## config.mk

```make
export PLATFORM = asap7
export DESIGN_NAME = bnn_layer_sequencer_flat
export DESIGN_NICKNAME = d
export VERILOG_FILES = /design/src/rtl/bnn_layer_sequencer_if.sv /design/src/rtl/bnn_layer_sequencer.sv /design/src/flat_wrapper.sv
export SDC_FILE = /design/constraint.sdc
export NUM_CORES = 1
export LEC_CHECK = 0
export BUFFER_PORTS_ARGS = -buffer_cell BUFx2_ASAP7_75t_R
export CAP_MARGIN = 15
export CORE_MARGIN = 1
export CORE_UTILIZATION = 30
export CORNER = TC
export CTS_BUF_LIST = BUFx8_ASAP7_75t_R BUFx16f_ASAP7_75t_R
export CTS_CLUSTER_SIZE = 25
export DETAILED_ROUTE_END_ITERATION = 8
export GPL_ROUTABILITY_DRIVEN = 0
export SKIP_CTS_REPAIR_TIMING = 1
export SYNTH_ARGS = -nofsm -noshare
export SYNTH_HDL_FRONTEND = slang
export SYNTH_SLANG_ARGS = --single-unit
```

## constraint.sdc

```tcl
# times in ps, capacitances in fF
create_clock -name clk -period 540 [get_ports clk]
set_input_delay 27 -clock clk [delete_from_list [all_inputs] [get_ports clk]]
set_output_delay 27 -clock clk [all_outputs]
set_load 1 [all_outputs]
```

## src/rtl/bnn_layer_sequencer_if.sv

```systemverilog
// Handshake and memory-port bundle for the binarised layer sequencer.
// The master modport is the sequencer; the slave modport is the host/memory side.
interface bnn_layer_sequencer_if #(
  parameter int W_ADDR_LEN = 20,
  parameter int X_ADDR_LEN = 10,
  parameter int SEL_LEN    = 2,
  parameter int CLS_W      = 4
) ();
  logic                  start;
  logic                  busy;
  logic                  done;
  logic [CLS_W-1:0]      class_idx;
  logic                  class_valid;
  logic [W_ADDR_LEN-1:0] w_addr;
  logic [SEL_LEN-1:0]    w_sel;
  logic                  w_data;
  logic [X_ADDR_LEN-1:0] x_addr;
  logic [SEL_LEN-1:0]    x_sel;
  logic                  x_rd_data;
  logic                  x_wr_en;
  logic                  x_wr_data;

  modport master (
    input  start, w_data, x_rd_data,
    output busy, done, class_idx, class_valid,
           w_addr, w_sel, x_addr, x_sel, x_wr_en, x_wr_data
  );

  modport slave (
    output start, w_data, x_rd_data,
    input  busy, done, class_idx, class_valid,
           w_addr, w_sel, x_addr, x_sel, x_wr_en, x_wr_data
  );
endinterface

```

## src/rtl/bnn_layer_sequencer.sv

```systemverilog
// Sequences NUM_LAYERS binarised fully connected layers through an XNOR-popcount
// datapath; hidden activations go back to x-memory, the last layer feeds an argmax.
module bnn_layer_sequencer #(
  parameter int NUM_LAYERS = 4,
  parameter int IN_LEN     = 784,
  parameter int HID_LEN    = 1024,
  parameter int OUT_LEN    = 10,
  parameter int W_ADDR_LEN = 20,
  parameter int X_ADDR_LEN = 10,
  parameter int SEL_LEN    = 2,
  parameter int ACC_W      = 11,
  parameter int CLS_W      = 4
) (
  input  logic                  clk,
  input  logic                  rst,
  bnn_layer_sequencer_if.master bus
);

  localparam logic [2:0] S_IDLE  = 3'd0;
  localparam logic [2:0] S_LOAD  = 3'd1;
  localparam logic [2:0] S_DRAIN = 3'd2;
  localparam logic [2:0] S_EMIT  = 3'd3;
  localparam logic [2:0] S_DONE  = 3'd4;

  localparam logic [ACC_W-1:0]      IN_F      = ACC_W'(IN_LEN);
  localparam logic [ACC_W-1:0]      HID_F     = ACC_W'(HID_LEN);
  localparam logic [X_ADDR_LEN-1:0] IN_LAST   = X_ADDR_LEN'(IN_LEN - 1);
  localparam logic [X_ADDR_LEN-1:0] HID_LAST  = X_ADDR_LEN'(HID_LEN - 1);
  localparam logic [X_ADDR_LEN-1:0] OUT_LAST  = X_ADDR_LEN'(OUT_LEN - 1);
  localparam logic [SEL_LEN-1:0]    LAST_LAYER = SEL_LEN'(NUM_LAYERS - 1);

  logic [2:0]            state_q, state_d;
  logic [SEL_LEN-1:0]    layer_q, layer_d;
  logic [X_ADDR_LEN-1:0] neuron_q, neuron_d;
  logic [X_ADDR_LEN-1:0] idx_q, idx_d;
  logic [ACC_W-1:0]      acc_q, acc_d;
  logic [W_ADDR_LEN-1:0] base_q, base_d;
  logic [ACC_W-1:0]      best_cnt_q, best_cnt_d;
  logic [CLS_W-1:0]      best_idx_q, best_idx_d;
  logic [CLS_W-1:0]      class_idx_q, class_idx_d;
  logic                  class_valid_q, class_valid_d;

  logic                  is_first;
  logic                  is_last;
  logic [ACC_W-1:0]      f_len;
  logic [X_ADDR_LEN-1:0] f_last;
  logic [X_ADDR_LEN-1:0] n_last;
  logic [ACC_W-1:0]      match;
  logic                  act_bit;

  assign is_first = (layer_q == '0);
  assign is_last  = (layer_q == LAST_LAYER);
  assign f_len    = is_first ? IN_F : HID_F;
  assign f_last   = is_first ? IN_LAST : HID_LAST;
  assign n_last   = is_last ? OUT_LAST : HID_LAST;
  assign match    = {{(ACC_W-1){1'b0}}, ~(bus.w_data ^ bus.x_rd_data)};
  // Sign activation: popcount of at least half the fan-in, ties resolve to 1.
  assign act_bit  = ({acc_q, 1'b0} >= {1'b0, f_len});

  always_comb begin
    state_d       = state_q;
    layer_d       = layer_q;
    neuron_d      = neuron_q;
    idx_d         = idx_q;
    acc_d         = acc_q;
    base_d        = base_q;
    best_cnt_d    = best_cnt_q;
    best_idx_d    = best_idx_q;
    class_idx_d   = class_idx_q;
    class_valid_d = class_valid_q;

    case (state_q)
      S_IDLE: begin
        if (bus.start) begin
          state_d       = S_LOAD;
          layer_d       = '0;
          neuron_d      = '0;
          idx_d         = '0;
          acc_d         = '0;
          base_d        = '0;
          best_cnt_d    = '0;
          best_idx_d    = '0;
          class_valid_d = 1'b0;
        end
      end

      S_LOAD: begin
        idx_d = idx_q + X_ADDR_LEN'(1);
        // Memory returns data one cycle late, so the first LOAD has nothing to add.
        if (idx_q != '0) begin
          acc_d = acc_q + match;
        end
        if (idx_q == f_last) begin
          state_d = S_DRAIN;
        end
      end

      S_DRAIN: begin
        acc_d   = acc_q + match;
        state_d = S_EMIT;
      end

      S_EMIT: begin
        if (is_last && ((neuron_q == '0) || (acc_q > best_cnt_q))) begin
          best_cnt_d = acc_q;
          best_idx_d = CLS_W'(neuron_q);
        end
        acc_d = '0;
        idx_d = '0;
        if (neuron_q == n_last) begin
          if (is_last) begin
            state_d = S_DONE;
          end else begin
            layer_d  = layer_q + SEL_LEN'(1);
            neuron_d = '0;
            base_d   = '0;
            state_d  = S_LOAD;
          end
        end else begin
          neuron_d = neuron_q + X_ADDR_LEN'(1);
          base_d   = base_q + W_ADDR_LEN'(f_len);
          state_d  = S_LOAD;
        end
      end

      S_DONE: begin
        class_idx_d   = best_idx_q;
        class_valid_d = 1'b1;
        state_d       = S_IDLE;
      end

      default: begin
        state_d = S_IDLE;
      end
    endcase
  end

  always_ff @(posedge clk or posedge rst) begin
    if (rst) begin
      state_q       <= S_IDLE;
      layer_q       <= '0;
      neuron_q      <= '0;
      idx_q         <= '0;
      acc_q         <= '0;
      base_q        <= '0;
      best_cnt_q    <= '0;
      best_idx_q    <= '0;
      class_idx_q   <= '0;
      class_valid_q <= 1'b0;
    end else begin
      state_q       <= state_d;
      layer_q       <= layer_d;
      neuron_q      <= neuron_d;
      idx_q         <= idx_d;
      acc_q         <= acc_d;
      base_q        <= base_d;
      best_cnt_q    <= best_cnt_d;
      best_idx_q    <= best_idx_d;
      class_idx_q   <= class_idx_d;
      class_valid_q <= class_valid_d;
    end
  end

  // Outputs decode registered state only, so reset forces them low immediately.
  logic in_load, in_layer, in_write;

  assign in_load  = (state_q == S_LOAD);
  assign in_layer = (state_q == S_LOAD) || (state_q == S_DRAIN) || (state_q == S_EMIT);
  assign in_write = (state_q == S_EMIT) && !is_last;

  assign bus.busy        = (state_q != S_IDLE);
  assign bus.done        = (state_q == S_DONE);
  assign bus.class_idx   = class_idx_q;
  assign bus.class_valid = class_valid_q;
  assign bus.w_addr      = in_load ? (base_q + W_ADDR_LEN'(idx_q)) : '0;
  assign bus.w_sel       = in_layer ? layer_q : '0;
  assign bus.x_addr      = in_load ? idx_q : (in_write ? neuron_q : '0);
  assign bus.x_sel       = in_write ? (layer_q + SEL_LEN'(1)) :
                           ((in_load || (state_q == S_DRAIN)) ? layer_q : '0);
  assign bus.x_wr_en     = in_write;
  assign bus.x_wr_data   = in_write & act_bit;

endmodule

```

## src/flat_wrapper.sv

```systemverilog
// flat-port wrapper written by rule: the top's interface ports become plain ports
module bnn_layer_sequencer_flat 
#(
  parameter int NUM_LAYERS = 4,
  parameter int IN_LEN     = 784,
  parameter int HID_LEN    = 1024,
  parameter int OUT_LEN    = 10,
  parameter int W_ADDR_LEN = 20,
  parameter int X_ADDR_LEN = 10,
  parameter int SEL_LEN    = 2,
  parameter int ACC_W      = 11,
  parameter int CLS_W      = 4
)
  (clk, rst, bus_start, bus_w_data, bus_x_rd_data, bus_busy, bus_done, bus_class_idx, bus_class_valid, bus_w_addr, bus_w_sel, bus_x_addr, bus_x_sel, bus_x_wr_en, bus_x_wr_data);
  bnn_layer_sequencer_if #(.W_ADDR_LEN(W_ADDR_LEN), .X_ADDR_LEN(X_ADDR_LEN), .SEL_LEN(SEL_LEN), .CLS_W(CLS_W)) bus_i ();
  input  logic clk;
  input  logic rst;
  input wire logic [$bits(bus_i.start)-1:0] bus_start;
  input wire logic [$bits(bus_i.w_data)-1:0] bus_w_data;
  input wire logic [$bits(bus_i.x_rd_data)-1:0] bus_x_rd_data;
  output wire logic [$bits(bus_i.busy)-1:0] bus_busy;
  output wire logic [$bits(bus_i.done)-1:0] bus_done;
  output wire logic [$bits(bus_i.class_idx)-1:0] bus_class_idx;
  output wire logic [$bits(bus_i.class_valid)-1:0] bus_class_valid;
  output wire logic [$bits(bus_i.w_addr)-1:0] bus_w_addr;
  output wire logic [$bits(bus_i.w_sel)-1:0] bus_w_sel;
  output wire logic [$bits(bus_i.x_addr)-1:0] bus_x_addr;
  output wire logic [$bits(bus_i.x_sel)-1:0] bus_x_sel;
  output wire logic [$bits(bus_i.x_wr_en)-1:0] bus_x_wr_en;
  output wire logic [$bits(bus_i.x_wr_data)-1:0] bus_x_wr_data;
  assign bus_i.start = bus_start;
  assign bus_i.w_data = bus_w_data;
  assign bus_i.x_rd_data = bus_x_rd_data;
  assign bus_busy = bus_i.busy;
  assign bus_done = bus_i.done;
  assign bus_class_idx = bus_i.class_idx;
  assign bus_class_valid = bus_i.class_valid;
  assign bus_w_addr = bus_i.w_addr;
  assign bus_w_sel = bus_i.w_sel;
  assign bus_x_addr = bus_i.x_addr;
  assign bus_x_sel = bus_i.x_sel;
  assign bus_x_wr_en = bus_i.x_wr_en;
  assign bus_x_wr_data = bus_i.x_wr_data;
  bnn_layer_sequencer #(.NUM_LAYERS(NUM_LAYERS), .IN_LEN(IN_LEN), .HID_LEN(HID_LEN), .OUT_LEN(OUT_LEN), .W_ADDR_LEN(W_ADDR_LEN), .X_ADDR_LEN(X_ADDR_LEN), .SEL_LEN(SEL_LEN), .ACC_W(ACC_W), .CLS_W(CLS_W)) u_core (.clk(clk), .rst(rst), .bus(bus_i));
endmodule
```

## asap7_excerpts/config.mk

```make
# Excerpt of asap7/config.mk
# The design's config.mk overrides what is set with ?=.
export DONT_USE_CELLS          = *x1p*_ASAP7* *xp*_ASAP7*
export DONT_USE_CELLS          += SDF* ICG*
export PLACE_DENSITY ?= 0.60
export MIN_ROUTING_LAYER       ?= M2
export MIN_CLK_ROUTING_LAYER   ?= M4
export MAX_ROUTING_LAYER       ?= M7
```

## asap7_excerpts/tech.lef

```lef
# Excerpt of asap7/lef/asap7_tech_1x_201209.lef
LAYER M1
  TYPE ROUTING ;
  DIRECTION VERTICAL ;
  PITCH 0.036 ;
  WIDTH 0.018 ;
END M1
LAYER M2
  TYPE ROUTING ;
  DIRECTION HORIZONTAL ;
  WIDTH 0.018 ;
  PITCH 0.045 0.036 ;
END M2
LAYER M3
  TYPE ROUTING ;
  DIRECTION VERTICAL ;
  PITCH 0.036 ;
  WIDTH 0.018 ;
END M3
LAYER M4
  TYPE ROUTING ;
  DIRECTION HORIZONTAL ;
  PITCH 0.048 ;
  WIDTH 0.024 ;
END M4
LAYER M5
  TYPE ROUTING ;
  DIRECTION VERTICAL ;
  PITCH 0.048 ;
  WIDTH 0.024 ;
END M5
LAYER M6
  TYPE ROUTING ;
  DIRECTION HORIZONTAL ;
  PITCH 0.064 ;
  WIDTH 0.032 ;
END M6
LAYER M7
  TYPE ROUTING ;
  DIRECTION VERTICAL ;
  PITCH 0.064 ;
  WIDTH 0.032 ;
  TYPE ROUTING ;
  DIRECTION VERTICAL ;
END M7
# Excerpt of asap7/lef/asap7sc7p5t_28_R_1x_220121a.lef
SITE asap7sc7p5t
  CLASS CORE ;
  SIZE 0.054 BY 0.270 ;
END asap7sc7p5t
```

## asap7_excerpts/setRC.tcl

```tcl
# Excerpt of asap7/setRC.tcl
# Resistance in kohm and capacitance in fF, per um of wire. Final timing uses extracted values instead.
set_layer_rc -layer M2 -resistance 4.62311E-02 -capacitance 1.84542E-01
set_layer_rc -layer M3 -resistance 3.63251E-02 -capacitance 1.53955E-01
set_layer_rc -layer M4 -resistance 2.03083E-02 -capacitance 1.89434E-01
set_layer_rc -layer M5 -resistance 1.93005E-02 -capacitance 1.71593E-01
set_layer_rc -layer M6 -resistance 1.18619E-02 -capacitance 1.76146E-01
set_layer_rc -layer M7 -resistance 1.25311E-02 -capacitance 1.47030E-01
set_wire_rc -signal -resistance 3.23151E-02 -capacitance 1.73323E-01
set_wire_rc -clock -resistance 5.13971E-02 -capacitance 1.44549E-01
```

## asap7_excerpts/cells.lib

```liberty
/* Excerpt of the cell library that the flow read, with its values unchanged. It holds, for a
   selection of cell families, the type with the most instances after synthesis of the first run.
   Some cells of the worst setup path after layout of the first run are included. Some of that
   path's arcs have their delay table, in full. Of an arc's conditions, only those that set its
   delay on the path are kept. Further tables are examples, with their first few index points only.
   All files have the units and conditions of the first. Everything else is left out. */
/* asap7/lib/NLDM/asap7sc7p5t_AO_RVT_TT_nldm_211120.lib.gz */
library (asap7sc7p5t_AO_RVT_TT_nldm_211120) {
  delay_model : table_lookup;
  capacitive_load_unit (1,ff);
  leakage_power_unit : "1pW";
  time_unit : "1ps";
  voltage_unit : "1V";
  nom_temperature : 25;
  nom_voltage : 0.7;
  operating_conditions (PVT_0P7V_25C) {
    process : 1;
    temperature : 25;
    voltage : 0.7;
  }
  lu_table_template (delay_template_7x7_x1) {
    variable_1 : input_net_transition;
    variable_2 : total_output_net_capacitance;
  }
  cell (AO31x2_ASAP7_75t_R) {
    area : 0.23328;
    pin (Y) {
      direction : output;
      function : "(A1 * A2 * A3) + (B)";
      timing () {
        related_pin : "B";
        timing_sense : positive_unate;
        timing_type : combinational;
        when : "(A1 * A2 * !A3)";
        cell_fall (delay_template_7x7_x1) {
          index_1 ("5, 10, 20, 40, 80, 160, 320");
          index_2 ("1.44, 2.88, 5.76, 11.52, 23.04, 46.08, 92.16");
          values ( \
            "19.6971, 22.7866, 28.0769, 37.7846, 56.6536, 94.1697, 169.031", \
            "21.2355, 24.3222, 29.609, 39.3205, 58.1913, 95.6987, 170.573", \
            "24.5099, 27.5614, 32.8447, 42.5675, 61.4427, 98.947, 173.825", \
            "30.0059, 33.1622, 38.4905, 48.2849, 67.1467, 104.651, 179.539", \
            "37.2534, 40.4915, 45.8532, 55.7515, 74.934, 112.481, 187.332", \
            "46.4913, 49.9737, 55.6013, 65.536, 84.5554, 122.335, 197.378", \
            "56.9417, 60.9477, 67.0097, 77.1048, 95.9955, 133.603, 208.747" \
          );
        }
      }
    }
    pin (A1) {
      direction : input;
      capacitance : 1.10756;
    }
    pin (A2) {
      direction : input;
      capacitance : 1.03094;
    }
    pin (A3) {
      direction : input;
      capacitance : 1.02065;
    }
    pin (B) {
      direction : input;
      capacitance : 0.911775;
    }
  }
}
/* asap7/lib/NLDM/asap7sc7p5t_INVBUF_RVT_TT_nldm_220122.lib.gz */
library (asap7sc7p5t_INVBUF_RVT_TT_nldm_211120) {
  cell (INVx1_ASAP7_75t_R) {
    area : 0.04374;
    leakage_power () {
      value : 51.1588;
    }
    pin (Y) {
      direction : output;
      function : "!A";
    }
    pin (A) {
      direction : input;
      capacitance : 0.619928;
    }
  }
}
/* asap7/lib/NLDM/asap7sc7p5t_OA_RVT_TT_nldm_211120.lib.gz */
library (asap7sc7p5t_OA_RVT_TT_nldm_211120) {
  power_lut_template (power_template_7x7_x1) {
    variable_1 : input_transition_time;
    variable_2 : total_output_net_capacitance;
  }
  cell (OA21x2_ASAP7_75t_R) {
    area : 0.10206;
    leakage_power () {
      value : 177.822;
    }
    pin (Y) {
      direction : output;
      function : "(A1 * B) + (A2 * B)";
      internal_power () {
        related_pin : "B";
        when : "(!A1 * A2)";
        rise_power (power_template_7x7_x1) {
          index_1 ("5, 10, 20");
          index_2 ("1.44, 2.88");
          values ( \
            "0.171632, 0.179926", \
            "0.167973, 0.176017", \
            "0.163838, 0.167562" \
          );
        }
      }
    }
    pin (A1) {
      direction : input;
      capacitance : 0.554684;
    }
    pin (A2) {
      direction : input;
      capacitance : 0.584891;
    }
    pin (B) {
      direction : input;
      capacitance : 0.572654;
    }
  }
}
/* asap7/lib/NLDM/asap7sc7p5t_SEQ_RVT_TT_nldm_220123.lib */
library (asap7sc7p5t_SEQ_RVT_TT_nldm_220123) {
  power_lut_template (passive_power_template_7x1) {
    variable_1 : input_transition_time;
  }
  cell (DFFASRHQNx1_ASAP7_75t_R) {
    area : 0.37908;
    leakage_power () {
      value : 288.555;
    }
    pin (QN) {
      direction : output;
      function : "IQN";
    }
    pin (CLK) {
      direction : input;
      capacitance : 0.462899;
      internal_power () {
        when : "(!D * !RESETN * !SETN * !QN)";
        rise_power (passive_power_template_7x1) {
          index_1 ("5, 10, 20");
          values ( \
            "0.267014, 0.264108, 0.259228" \
          );
        }
      }
    }
    pin (D) {
      direction : input;
      capacitance : 0.561679;
    }
    pin (RESETN) {
      direction : input;
      capacitance : 0.73979;
    }
    pin (SETN) {
      direction : input;
      capacitance : 1.07945;
    }
    ff (IQN,IQNN) {
      clear : "!SETN";
      clocked_on : "CLK";
      next_state : "!D";
      preset : "!RESETN";
    }
  }
}
/* asap7/lib/NLDM/asap7sc7p5t_SIMPLE_RVT_TT_nldm_211120.lib.gz */
library (asap7sc7p5t_SIMPLE_RVT_TT_nldm_211120) {
  lu_table_template (delay_template_7x7_x1) {
    variable_1 : input_net_transition;
    variable_2 : total_output_net_capacitance;
  }
  cell (AND3x1_ASAP7_75t_R) {
    area : 0.08748;
    leakage_power () {
      value : 100.76;
    }
    pin (Y) {
      direction : output;
      function : "(A * B * C)";
    }
    pin (A) {
      direction : input;
      capacitance : 0.589755;
    }
    pin (B) {
      direction : input;
      capacitance : 0.553015;
    }
    pin (C) {
      direction : input;
      capacitance : 0.55229;
    }
  }
  cell (NAND2x2_ASAP7_75t_R) {
    area : 0.1458;
    pin (Y) {
      direction : output;
      function : "(!A) + (!B)";
      timing () {
        related_pin : "A";
        timing_sense : negative_unate;
        timing_type : combinational;
        cell_rise (delay_template_7x7_x1) {
          index_1 ("5, 10, 20, 40, 80, 160, 320");
          index_2 ("1.44, 2.88, 5.76, 11.52, 23.04, 46.08, 92.16");
          values ( \
            "10.308, 13.3441, 19.0595, 30.568, 53.4593, 99.1586, 190.513", \
            "12.0015, 14.9962, 20.89, 32.3737, 55.2773, 100.898, 192.259", \
            "15.6461, 18.69, 24.5359, 36.0475, 58.9927, 104.532, 195.885", \
            "21.1904, 25.2834, 32.0861, 43.7188, 66.3631, 112.205, 203.298", \
            "28.903, 34.6813, 43.8463, 58.3173, 81.7271, 126.992, 217.873", \
            "40.2223, 47.9293, 60.3941, 80.5302, 110.895, 157.637, 248.58", \
            "56.9282, 67.1518, 84.3181, 111.403, 153.341, 214.891, 310.729" \
          );
        }
      }
    }
    pin (A) {
      direction : input;
      capacitance : 1.92205;
    }
    pin (B) {
      direction : input;
      capacitance : 2.03952;
    }
  }
  cell (OR2x2_ASAP7_75t_R) {
    area : 0.08748;
    pin (Y) {
      direction : output;
      function : "(A) + (B)";
      timing () {
        related_pin : "B";
        timing_sense : positive_unate;
        timing_type : combinational;
        cell_fall (delay_template_7x7_x1) {
          index_1 ("5, 10, 20, 40, 80, 160, 320");
          index_2 ("1.44, 2.88, 5.76, 11.52, 23.04, 46.08, 92.16");
          values ( \
            "22.7402, 26.1801, 31.8515, 41.8772, 60.9155, 98.477, 173.418", \
            "24.0987, 27.5225, 33.2169, 43.2571, 62.3079, 99.8879, 174.817", \
            "27.3217, 30.7461, 36.4453, 46.491, 65.5452, 103.114, 178.033", \
            "33.2661, 36.7419, 42.4701, 52.54, 71.5134, 109.112, 184.046", \
            "41.655, 45.286, 51.1951, 61.4608, 80.6826, 118.15, 193.069", \
            "53.1033, 57.0376, 63.2255, 73.6393, 92.5639, 130.781, 205.428", \
            "68.0405, 72.4828, 79.3239, 90.0236, 109.318, 146.76, 221.716" \
          );
        }
      }
    }
    pin (A) {
      direction : input;
      capacitance : 0.506717;
    }
    pin (B) {
      direction : input;
      capacitance : 0.520764;
    }
  }
}
```

=== The excerpt's cells in the synthesized netlist of the first run ===
{| class="wikitable"
|+ Instances and area
! library cell !! count !! area of all instances (um^2)
|-
| DFFASRHQNx1 || 72 || 27.294
|-
| INVx1 || 55 || 2.406
|-
| AND3x1 || 40 || 3.499
|-
| OA21x2 || 37 || 3.776
|-
| OR2x2 || 13 || 1.137
|-
| AO31x2 || 1 || 0.233
|-
| NAND2x2 || 1 || 0.146
|-
| types not in the excerpt (35) || 330 || 35.896
|-
| all cells || 549 || 74.387
|}

=== Slew, load and delay along the final worst setup path of the first run ===
Extracted parasitics: loads include the wires, and delays are computed at the effective capacitance, not at the whole load.

* Kind: register to register
* Clock arrival at the launching flip-flop: 53.7 ps

{| class="wikitable"
|+ Arcs
! library cell !! timing arc !! transitions !! wire delay to the input (ps) !! slew at the input (ps) !! load capacitance (fF) !! cell delay (ps) !! arrival at the output (ps)
|-
| DFFASRHQNx1 || CLK -> QN || rise -> fall || 0.0 || 15.6 || 16.96 || 123.0 || 176.6
|-
| NAND2x2 || A -> Y || fall -> rise || 1.7 || 135.2 || 4.21 || 49.0 || 227.3
|-
| OR2x6 || A -> Y || rise -> rise || 0.3 || 52.4 || 16.26 || 42.9 || 270.5
|-
| INVx11 || A -> Y || rise -> fall || 1.6 || 32.6 || 5.85 || 10.6 || 282.7
|-
| OR2x2 || B -> Y || fall -> fall || 0.9 || 12.3 || 1.16 || 24.2 || 307.8
|-
| AO31x2 || B -> Y || fall -> fall || 0.1 || 10.7 || 10.58 || 37.2 || 345.1
|-
| AOI21x1 || B -> Y || fall -> rise || 1.2 || 42.5 || 11.82 || 64.9 || 411.1
|-
| OA21x2 || A2 -> Y || rise -> rise || 2.3 || 114.9 || 0.76 || 39.8 || 453.3
|}

* Arrival: 453.3 ps
* Required time: 575.7 ps
* Path slack: 122.4 ps

==> impl.org, run 1 <==
** Timing
- Final hold violation count :: 0
- Setup violations remaining at the end of the flow were counted as 0.
- Max Clock Skew :: 3.42 ps
- In this run the tightest slew margin relative to its limit is between 40% and 50%.
- Setup repair after global routing left no endpoint under its margin.
- Final Max Slew Viols :: 0
- Once routing completed, OpenROAD measured the worst setup slack at 122 ps.
- Highest achievable clock rate :: about 2.4 GHz
- For the final routed database, the setup TNS stands at 0 ps.
- Fin crit share :: between 70 and 80%
- Final critical-path required period :: 418 ps
- At the pin with the least slew margin, the transition time is about 170 ps.

** Worst setup path
- Startpoint types :: flip-flop
- Data on the critical path arrives at its endpoint at about 450 ps.
- Of all nets on the critical path, the largest fanout is 21.
- Data on the critical path is required at its endpoint by around 580 ps.
- Critical path endpoint category :: flip-flop
- Across all register-to-register paths, the minimum setup slack is about 120 ps.
- The critical path in this run is classified as reg -> reg.

** Pwr
- Pleak :: a little over 0.06 uW
- Total design power :: between 800 and 900 uW
- IR analysis of the VDD net gives a maximum drop of 0.00296 V.
- For this design the ratio of total power to cell area is 9650 mW/mm^2.

** Run
- Across the run, the number of max-cap violations was 0.

** Synthesis
- For this run, the number of Yosys warnings is 1.
- Among all flip-flop cells after synthesis, the most frequent one is DFFASRHQNx1.
- Share of Yosys cell area claimed by the top area cell type :: 36.7%
- Top cells by count, synth :: DFFASRHQNx1, INVx1, AND3x1
- Cell Area, Synth :: roughly 74 sq um
- The biggest area contributor in the post-synthesis netlist is DFFASRHQNx1.
- Dividing the synthesized area by the synthesized cell count gives 0.135 sq um.
- The cell count after synthesis came out at roughly 550.
- Ranking of synthesized cells by area :: DFFASRHQNx1, OA21x2, AND3x1
- Synthesis inferred just over 70 register bits.
- In the synthesized netlist the async set-or-reset flop fraction comes to 100%.
- After synthesis, the netlist uses 42 different library cells.
- The share of the Yosys chip area taken by registers is between 30% and 40%.
- Among all cell types in the netlist, the one instantiated most often is DFFASRHQNx1.

** Place
- Counting tap cells, the placed design contains a total of 744 instances.
- The wire-length estimate of the detail-placed layout is about 1.2 mm.
- OpenSTA, run right after detailed placement, puts the worst setup slack at between 100 and 150 ps.
- Port buffering added 47 buffers.

** Route
- Dividing the detail-routed wire length by the instance count gives roughly 2.1 um.
- Total length of routed M3 wires :: just under 800 um
- Number of search-and-repair iterations in the first detailed-routing pass :: 4
- M4 Wirelength :: between 100 and 150 um
- Using the TritonRoute via totals, the vias-per-cell ratio works out to between 7 and 8.
- The final layout contains routed wiring with a total length of ~1.6 mm.
- DRC Markers :: 0
- Residual antenna-violating net count after detailed routing :: 0
- In this run, the number of DRC markers left after iteration 0 of detailed routing was 129.
- Across all layers, the routed design uses approximately 5,400 vias.
- Length of routed wiring on M2 :: 661 um

** Global routing
- Summed over all layers, the global routing overflow is 0.
- GR Util All Layers :: around 6.2%
- Largest net degree at the start of global routing :: 51
- Vias in the first global route :: 4,751
- The first global-routing pass estimated 2.52 mm of wire.

** Clock tree
- Root buf cell :: BUFx8
- Total clock sinks :: 72
- Depth of the CTS H-tree :: 3
- TritonCTS built the clock tree.
- Clock tree synthesis inserted a total of 9 buffers.
- For the worst-skew pair, the clock arrives at the later sink with an insertion delay of around 54 ps.
- After clock tree synthesis, the clock-pin slew on the worst setup and hold paths is 16 ps.
- The longest clock path from root to sink contains 2 buffers.

** Floorplan
- Initial core utilization :: a little under a third
- Row cnt :: slightly below 60
- The die is 17.7 um wide.
- The floorplan step defined a core boundary enclosing ~250 sq um.
- Die span in y :: ~18 um
- Number of placed I/O pins :: between 40 and 50
- The die covers ~310 sq um.

** Outcome
- The flow ran to the end, and the final reports show no timing, DRC or antenna violations.

** Finish
- Final instance count without filler cells :: 760
- Share of post-route cells with drive strength above 1 :: roughly a third
- Cells fill about 34% of the core in the end.
- The number of antenna diodes in the final layout is 0.
- Area added between synthesis and finish :: 11.7%
- After filler insertion, the fill cell instance count of the layout stands at 1,212.
- Number of nets in the layout :: approximately 650

** Min path
- In this run the worst hold path is classified as in -> async.
layer usage:
layer | up-vias | share of wire, % | track usage, %
M3 | 274 | 49 | 12.1
M2 | 3091 | 41 | 15.2
M1 | 2033 | - | -
M5 | 0 | 1.5 | 1.01
M7 | - | 0 | 0
M4 | 40 | 9.0 | 2.12
M6 | 0 | 0 | 0
power by group:
| group | switching [uW] | total, uW | internal [uW] | leakage [uW] |
|---|---|---|---|---|
| Combinational | 222 | 436 | 214 | 0.0477 |
| Sequential | 63.6 | 242 | 179 | 0.0111 |
| Clock | 57.7 | 123 | 65.4 | 0.00267 |
per-stage QoR:
stage	hold slack (ps)	instance area [sq um]
floorplan	52.1	77.5
finish	12.9	83.1
CTS	-3.48	83.0
global placement	56.5	80.9
global route	15.3	83.1
detailed placement	57.0	80.9
path summary, 6_finish.rpt:
kind,cells after the start,endpoint,startpoint
max,7,u_core.best_cnt_q[7]$_DFFE_PP0P_,u_core.state_q[2]$_DFFE_PP0P_
min in group clk,3,u_core.neuron_q[6]$_DFFE_PP0P_,bus_start
min reg2reg,1,u_core.acc_q[10]$_DFFE_PP0P_,u_core.acc_q[10]$_DFFE_PP0P_
min,3,u_core.idx_q[4]$_DFFE_PP0P_,rst
max in group asynchronous,4,u_core.bus.class_idx[0]$_DFFE_PP0P_,rst
max reg2reg,7,u_core.best_cnt_q[7]$_DFFE_PP0P_,u_core.state_q[2]$_DFFE_PP0P_
area by class of cell:
class	count	area (sq um)	area share, %
inverter	56	2.61	3.14
tie	72	3.15	3.79
clock inverter	5	0.306	0.369
sequential	72	27.3	32.9
timing repair buffer	51	3.76	4.53
tap	116	3.38	4.07
multi-input combinational	378	40.8	49.1
clock buffer	10	1.75	2.11
kinds of logic after synthesis:
| kind of cell | after synthesis | synth area share, % |
|---|---|---|
| AND/OR/NAND/NOR | 192 | 23.9 |
| other | 1 | 0.0588 |
| adder cells (fa/ha/maj) | 1 | 0.176 |
| AO/OA/AOI/OAI | 152 | 23.6 |
| buffers and inverters | 98 | 8.39 |
| flip-flops | 72 | 36.7 |
| XOR/XNOR | 33 | 7.11 |
layout by cell type, fill, tap and decap left out, drive strengths merged, types with 15 or more instances in the layout:
cell type,count
TIEHI,72
XNOR2,18
DFFASRHQN,72
OAI21,25
AND2,31
NAND2,25
OR3,32
AO21,34
BUF,61
XOR2,15
OA21,37
AO221,16
INV,61
AND3,40
registers in the layout, summed over array words and instances (netlist names):
| signal | count |
|---|---|
| u_core.bus.class_idx | 4 |
| u_core.acc_q | 11 |
| u_core.state_q | 3 |
| u_core.bus.class_valid | 1 |
| u_core.idx_q | 10 |
| u_core.best_idx_q | 4 |
| u_core.layer_q | 2 |
| u_core.base_q | 16 |
| u_core.neuron_q | 10 |
| u_core.best_cnt_q | 11 |
worst max-delay path: stages (launching register included):
cell	delay [ps]
DFFASRHQNx1	123
NAND2x2	49
OR2x6	43
INVx11	11
OR2x2	24
AO31x2	37
AOI21x1	65
OA21x2	40
No activity file was read; power rests on OpenSTA's default activity.
==> run 2: changes to the inputs <==
==> constraint.sdc (replaced) <==
# times in ps, capacitances in fF
create_clock -name clk -period 340 [get_ports clk]
set_input_delay 17 -clock clk [delete_from_list [all_inputs] [get_ports clk]]
set_output_delay 17 -clock clk [all_outputs]
set_load 1 [all_outputs]
==> run 2 against run 1 <==
Effect of this change: the flow now finishes with violations (negative setup slack); wire length is 2.9% higher; hold slack worse by 1.5 ps; via count is 4.4% higher; cell count is 11% higher; first-iteration DRC count is 9.3% lower; power is 71% higher; critical endpoint is now bus_w_addr[17]; largest cell class unchanged.
==> impl.org, run 2 (same netlist as run 1, synthesis figures left out) <==
** Worst setup path
- The worst register-to-register path begins at u_core.idx_q[7]$_DFFE_PP0P_.
- Worst Path Arrival :: 342 ps (-111 ps)
- Buffers and inverters on the worst path :: 1 (unchanged)
- Walking the worst path, the cells encountered are OA22x2 > OA33x2 > OA31x2 > OR4x1 > NAND2x1 > OA211x2 > BUFx3.
- Number of cell instances on the worst register-to-register path :: 8 (+1)
- CP Data Required Time :: 323 ps (-253 ps)
- Startpoint types :: flip-flop
- Grouping stages by cell kind, the critical path spends the most delay in compound AO/OA/AOI/OAI gates.
- The worst setup path is captured at an output pin.
- The minimum setup slack among reg-to-reg paths is 9 ps (-114 ps).
- The critical path is of the reg -> out type.
- Largest incremental delay on the critical path :: 77 ps (-45 ps)
- The slowest stage of the critical path is the DFFASRHQNx1 cell.
- The highest fanout seen on the critical path came to 5 (-76%).
- The endpoint identified for the worst register-to-register timing path is u_core.acc_q[1]$_DFFE_PP0P_.

** Timing
- Final critical-path required period :: approximately 360 ps
- The worst hold slack across all endpoints is 11.4 ps (-1.45 ps).
- The final critical path takes up 106% of the cycle.
- Derived from the worst setup path, the maximum achievable clock frequency is 2.78 GHz.
- Final hold violation count :: 0 (unchanged)
- The transition at the pin with the smallest max-transition slack came to 96.9 ps (-75.1 ps).
- Final Max Slew Viols :: 0 (unchanged)
- The headroom to the max-slew limit was 69.7% (+23 points).
- Min setup slack post-route :: -19.2 ps (-142 ps)
- Setup repair after global routing could not meet its margin everywhere.
- Number of setup violations in the final report :: 7 (+7)
- Total Negative Setup Slacks :: -67.7 ps (-67.7 ps)
- Max Clock Skew :: 3.36 ps (-0.0593 ps)

** Finish
- Counting flops per register, the top entry is u_core.base_q.
- Number of nets in the layout :: 724 (+12%)
- Max reg flops :: 16 (unchanged)
- Inserted Diodes :: 0 (unchanged)
- Share of post-route cells with drive strength above 1 :: 39.2% (+7.5 points)
- Largest registers in the final layout :: u_core.base_q (16), u_core.acc_q (11), u_core.best_cnt_q (11)
- Commonest non-fill, non-tap cells in the layout :: BUFx3, DFFASRHQNx1, TIEHIx1
- Non-Filler Cell Area, Final :: 90.4 sq um (+8.8%)
- Area added between synthesis and finish :: 21.5%
- Most common library cell in the layout ignoring fill and taps :: BUFx3

** Route
- The detailed-route DRC error count was 0 (unchanged).
- Drt total wl :: 1.67 mm (+2.9%)
- Length of routed wiring on M2 :: 690 um (+4.4%)
- The M4 wire length is 125 um (-14%).
- The count of TritonRoute iterations in the first routing pass was 4 (unchanged).
- Average routed wire per standard cell :: 1.99 um (-6.9%)
- The post-detailed-route count of antenna-violating nets is 0 (unchanged).
- The sum of M3 wire segment lengths after detailed routing is 831 um (+5.2%).
- Vias/cell :: 6.76 (-5.5%)
- Detailed Route Iter0 Violations :: 117 (-9.3%)
- Via total after detailed routing :: 5,677 (+4.4%)

** Outcome
- Violations in the final reports :: negative setup slack
- Run status :: complete, but fails checks

** Floorplan
- The die outline width came to 17.7 um (unchanged).
- Number of placed I/O pins :: 48 (unchanged)
- The starting utilization of the core area is 30.2% (unchanged).
- Core region area :: 246 sq um (unchanged)
- Die span in y :: 17.7 um (unchanged)
- The die outline area was 315 sq um (unchanged).
- Row cnt :: 58 (unchanged)

** Place
- Post-Place Cell Area :: 86.2 sq um (+6.5%)
- Port Buffer Count :: 47 (unchanged)
- The detailed-placement wirelength estimate is 1.27 mm (+7.1%).

** Pwr
- Clock power share :: 13.6% (-1.8 points)
- The maximum ir drop on the vdd rail was 0.00407 V (+38%).
- The switching component of the power was 567 uW (+65%).
- The power share of the combinational group was 61.4% (+7.0 points).
- The power density relative to cell area is 15,100 mW/mm^2 (+57%).
- The leakage power of the design is 0.0760 uW (+24%).
- Internal power :: 802 uW (+75%)
- The power share of the sequential group came to 25.0% (-5.2 points).
- Sw Share :: 41.4% (-1.5 points)

** Run
- The total of max-cap violations was 0 (unchanged).

** Global routing
- The via count of the first global-routing pass was 5,009 (+5.4%).
- Total overflow reported by the global router :: 0 (unchanged)
- Wire length of the first global-routing pass :: 2.61 mm (+3.8%)
- The overall global routing resource usage is 6.43% (+0.20 points).
- The maximum number of pins on one net before global-route repair came to 59 (+16%).

** Clock tree
- The clock insertion delay at the later pin of the skew report is 54 ps (about the same).
- The clock-pin transition on the worst setup and hold timing paths is 16 ps (about the same).
- Depth of the CTS H-tree :: 3 (unchanged)
- TritonCTS built the clock tree.
- The clock net sink count is 72 (unchanged).
- The maximum clock insertion buffer count came to 2 (unchanged).
- The number of clock buffers inserted by TritonCTS was 9 (unchanged).
- Root buf cell :: BUFx8

** Min path
- In this run the worst hold path is classified as in -> async.
-- run 2: how the worst max path moves through the flow --
| stage | startpoint | endpoint | slack (ps) | cells after the start |
|---|---|---|---|---|
| floorplan | u_core.state_q[1]$_DFFE_PP0P_ | u_core.acc_q[10]$_DFFE_PP0P_ | 12 | 8 |
| global placement | u_core.idx_q[8]$_DFFE_PP0P_ | bus_w_addr[17] | 18 | 7 |
| detailed placement | u_core.state_q[0]$_DFFE_PP0P_ | u_core.acc_q[0]$_DFFE_PP0P_ | 17 | 8 |
| CTS | u_core.idx_q[8]$_DFFE_PP0P_ | bus_w_addr[17] | -44 | 7 |
| global route | u_core.idx_q[8]$_DFFE_PP0P_ | bus_w_addr[17] | -28 | 7 |
| finish | u_core.idx_q[8]$_DFFE_PP0P_ | bus_w_addr[17] | -19 | 7 |
-- run 2: worst min-delay path, delay by kind of cell --
| kind | cells | cell delay [ps] |
|---|---|---|
| buf+inv | 4 | 76 |
-- run 2: routing by layer --
metal	global-route usage (%)	vias up	share of wire [%]
M3	13.0	267	50
M6	0	0	0
M4	1.93	31	7.5
M2	15.2	3187	41
M1	-	2192	-
M7	0	-	0
M5	1.17	0	1.3
-- run 2: area by class of cell --
type                       instances  area, sq um
tap                              116         3.38
tie                               72         3.15
fill                            1214          156
inverter                          56         2.61
sequential                        72         27.3
clock inverter                     7        0.394
timing repair buffer             130         11.1
clock buffer                       9         1.57
multi-input combinational        378         40.8
-- run 2: stage by stage --
stage | worst slack [ps] | utilization (%) | instances | total power, uW
after global routing | -28.5 | 36.7 | 840 | 1430
after floorplan | 12.3 | - | 620 | 1000
after detailed placement | 17.4 | 35.0 | 801 | 1160
after global placement | 18.3 | 35.0 | 801 | 1160
final | -19.2 | 36.7 | 840 | 1370
after CTS | -43.6 | 35.8 | 817 | 1350
-- run 2: power by group through the flow --
stage | logic [uW] | registers, uW | clock network [uW]
floorplan | 658 | 344 | 0
global placement | 809 | 353 | 0
detailed placement | 811 | 353 | 0
CTS | 813 | 349 | 191
global route | 882 | 346 | 199
finish | 840 | 342 | 187
==> run 3: changes to the inputs <==
==> constraint.sdc (replaced) <==
# times in ps, capacitances in fF
create_clock -name clk -period 340 [get_ports clk]
set_input_delay 34 -clock clk [delete_from_list [all_inputs] [get_ports clk]]
set_output_delay 34 -clock clk [all_outputs]
set_load 1 [all_outputs]
==> run 3 against run 2 <==
Effect of this change: the flow still finishes with violations (negative setup slack); combinational power is essentially flat; highest routed layer unchanged; largest cell class unchanged; sequential power is essentially flat; cell count shrank 0.83%; clock power grew 14%; first-iteration DRC count shrank 18%; cell area grew 0.34%; via count grew 1.3%; wire length grew 1.6%; hold slack lost 1.0 ps; die area is the same.
==> impl.org, run 3 (same netlist as run 1, synthesis figures left out) <==
** Place
- Port Buffer Count :: 47 (unchanged)
- The count of placed standard cells including taps came to 802 (+0.12%).
- Final HPWL from detailed placement :: 1.30 mm (+2.2%)

** Route
- Detailed Route Iter0 Violations :: 96 (-18%)
- Average routed wire per standard cell :: 2.03 um (+2.4%)
- Highest metal layer used by the detailed router :: M5
- Length of routed wiring on M2 :: 669 um (-3.0%)
- The via count normalized by instance count is 6.90 (+2.1%).
- Drt total wl :: 1.70 mm (+1.6%)
- The M4 wire length was 126 um (+0.80%).
- The post-detailed-route count of antenna-violating nets came to 0 (unchanged).
- The total via count after detailed routing is 5,748 (+1.3%).
- Number of search-and-repair iterations in the first detailed-routing pass :: 4 (unchanged)
- The sum of M3 wire segment lengths after detailed routing was 881 um (+6.0%).
- The detailed-route DRC error count was 0 (unchanged).

** Worst setup path
- The highest fanout seen on the critical path is 5 (unchanged).
- The endpoint required time on the critical path was 306 ps (-17 ps).
- Startpoint types :: flip-flop
- The slowest stage of the critical path is the DFFASRHQNx1 cell.
- Traced cell by cell, the critical path runs through OA22x2 > OA33x2 > OA31x2 > OR4x1 > NAND2x1 > OA211x2 > BUFx3.
- Buffers and inverters on the worst path :: 1 (unchanged)
- The worst setup path is captured at an output pin.
- CP top delay family :: compound AO/OA/AOI/OAI gates
- The critical path arrival was 342 ps (about the same).
- The biggest cell delay along the critical path was 76 ps (about the same).
- The critical path is of the reg -> out type.

** Finish
- The ratio of cells with drive above 1 in the final layout came to 39.3% (+0.10 points).
- Leaving out fill and tap cells, the most frequent cell in the layout is BUFx3.
- From synthesis to final layout, the design area changed by 21.9%.
- Final instance count without filler cells :: 833 (-0.83%)
- The largest registers in the layout are u_core.base_q (16), u_core.acc_q (11), u_core.best_cnt_q (11).
- Max reg flops :: 16 (unchanged)
- Register name with the most flops :: u_core.base_q
- The combined flip-flop and latch cell area came to 27.3 sq um (unchanged).
- The net count of the finished layout was 720 (-0.55%).
- Number of fillers in the final layout :: 1,231 (+1.4%)
- Post-layout utilization of the core :: 36.9% (+0.12 points)
- Commonest non-fill, non-tap cells in the layout :: BUFx3, DFFASRHQNx1, TIEHIx1
- The number of inserted diodes is 0 (unchanged).
- Area occupied by multi-input gates :: 41.0 sq um (+0.29%)

** Global routing
- Wire length of the first global-routing pass :: 2.66 mm (+1.8%)
- Vias in the first global route :: 5,075 (+1.3%)
- Largest net degree at the start of global routing :: 59 (unchanged)
- GR Util All Layers :: 6.51% (+0.087 points)
- The remaining global-route overflow is 0 (unchanged).

** Timing
- Number of setup violations in the final report :: 11 (+4)
- The accumulated negative setup slack is -257 ps (-189 ps).
- The number of failing hold endpoints at the final stage came to 0 (unchanged).
- The smallest setup slack after layout was -35.7 ps (-16.5 ps).
- Setup repair after global routing could not meet its margin everywhere.
- The number of max-slew violations in the final report is 0 (unchanged).
- The final period utilization came to 111% (+4.9 points).
- The transition at the pin with the smallest max-transition slack was 138 ps (+40.8 ps).
- Highest achievable clock rate :: 2.66 GHz (-4.4%)
- Max Clock Skew :: 3.05 ps (-0.306 ps)
- Worst slew slack as a fraction of its limit :: 57.0% (-13 points)
- Final critical-path required period :: 376 ps (+16.5 ps)

** Clock tree
- The level count of the clock H-tree came to 3 (unchanged).
- The clock-pin transition on the worst setup and hold timing paths came to 15 ps (about the same).
- The clock net sink count came to 72 (unchanged).
- Root buf cell :: BUFx8
- Clock Path Buffers :: 2 (unchanged)
- CTS tree :: done
- The clock insertion delay at the later pin of the skew report came to 54 ps (about the same).
- Number of buffers created by CTS :: 9 (unchanged)

** Floorplan
- The core area is 246 sq um (unchanged).
- Die outline area :: 315 sq um (unchanged)
- Die span in y :: 17.7 um (unchanged)
- Row cnt :: 58 (unchanged)
- The die outline width came to 17.7 um (unchanged).
- The starting utilization of the core area came to 30.2% (unchanged).
- The count of boundary I/O pins is 48 (unchanged).

** Pwr
- Pleak :: 0.0773 uW (+1.8%)
- The maximum ir drop on the vdd rail was 0.00491 V (+21%).
- The power density relative to cell area was 15,400 mW/mm^2 (+1.6%).

** Run
- Reported max-cap violation count :: 0 (unchanged)

** Min path
- Worst min-delay path category :: in -> async

** Outcome
- Violations in the final reports :: negative setup slack
- The run finished, with violations left.
## run 3: worst register-to-register path: stages, from the launching register on
cell and delay (ps):
DFFASRHQNx1 74, BUFx6f 29, NOR2x2 14, NAND2x2 16, OR2x6 34, INVx11 10
OR2x2 20, AO31x2 34, BUFx3 31, AO221x1 25, OA21x2 23
## run 3: cell type report
cell class	instances	share of cell area (%)
tap	116	3.73
timing repair buffer	126	12.2
clock buffer	13	2.51
sequential	72	30.1
multi-input combinational	378	45.2
inverter	56	2.88
tie	72	3.47
## run 3: final timing paths
path / startpoint / to / slack (ps) / depth (start not counted)
max: u_core.idx_q[8]$_DFFE_PP0P_ / bus_w_addr[17] / -36 / 7
min: rst / u_core.acc_q[10]$_DFFE_PP0P_ / 10 / 3
max reg2reg: u_core.state_q[0]$_DFFE_PP0P_ / u_core.best_cnt_q[3]$_DFFE_PP0P_ / 13 / 10
min reg2reg: u_core.base_q[17]$_DFFE_PP0P_ / u_core.base_q[17]$_DFFE_PP0P_ / 68 / 1
max in group asynchronous: rst / u_core.base_q[15]$_DFFE_PP0P_ / 232 / 4
min in group clk: bus_start / u_core.state_q[0]$_DFFE_PP0P_ / 32 / 4
## run 3: power by group
part | switching, uW | internal (uW)
logic | 419 | 422
registers | 58.4 | 284
clock network | 85.1 | 129
total | 562 | 834
## run 3: through the flow
| step | setup WS [ps] | hold slack [ps] | cell area (sq um) | total power (uW) |
|---|---|---|---|---|
| floorplan | 12.3 | 59.1 | 77.5 | 1000 |
| global placement | 14.8 | 52.6 | 86.2 | 1170 |
| detailed placement | 13.0 | 52.5 | 86.2 | 1170 |
| CTS | -46.9 | -6.45 | 88.5 | 1380 |
| global route | -43.9 | 10.4 | 90.7 | 1450 |
| finish | -35.7 | 10.4 | 90.7 | 1400 |
## run 3: routing by layer
metal,global-route usage (%),vias up
M7,0,-
M6,0,0
M5,1.03,0
M4,1.90,35
M3,13.5,240
M2,15.2,3292
M1,-,2181
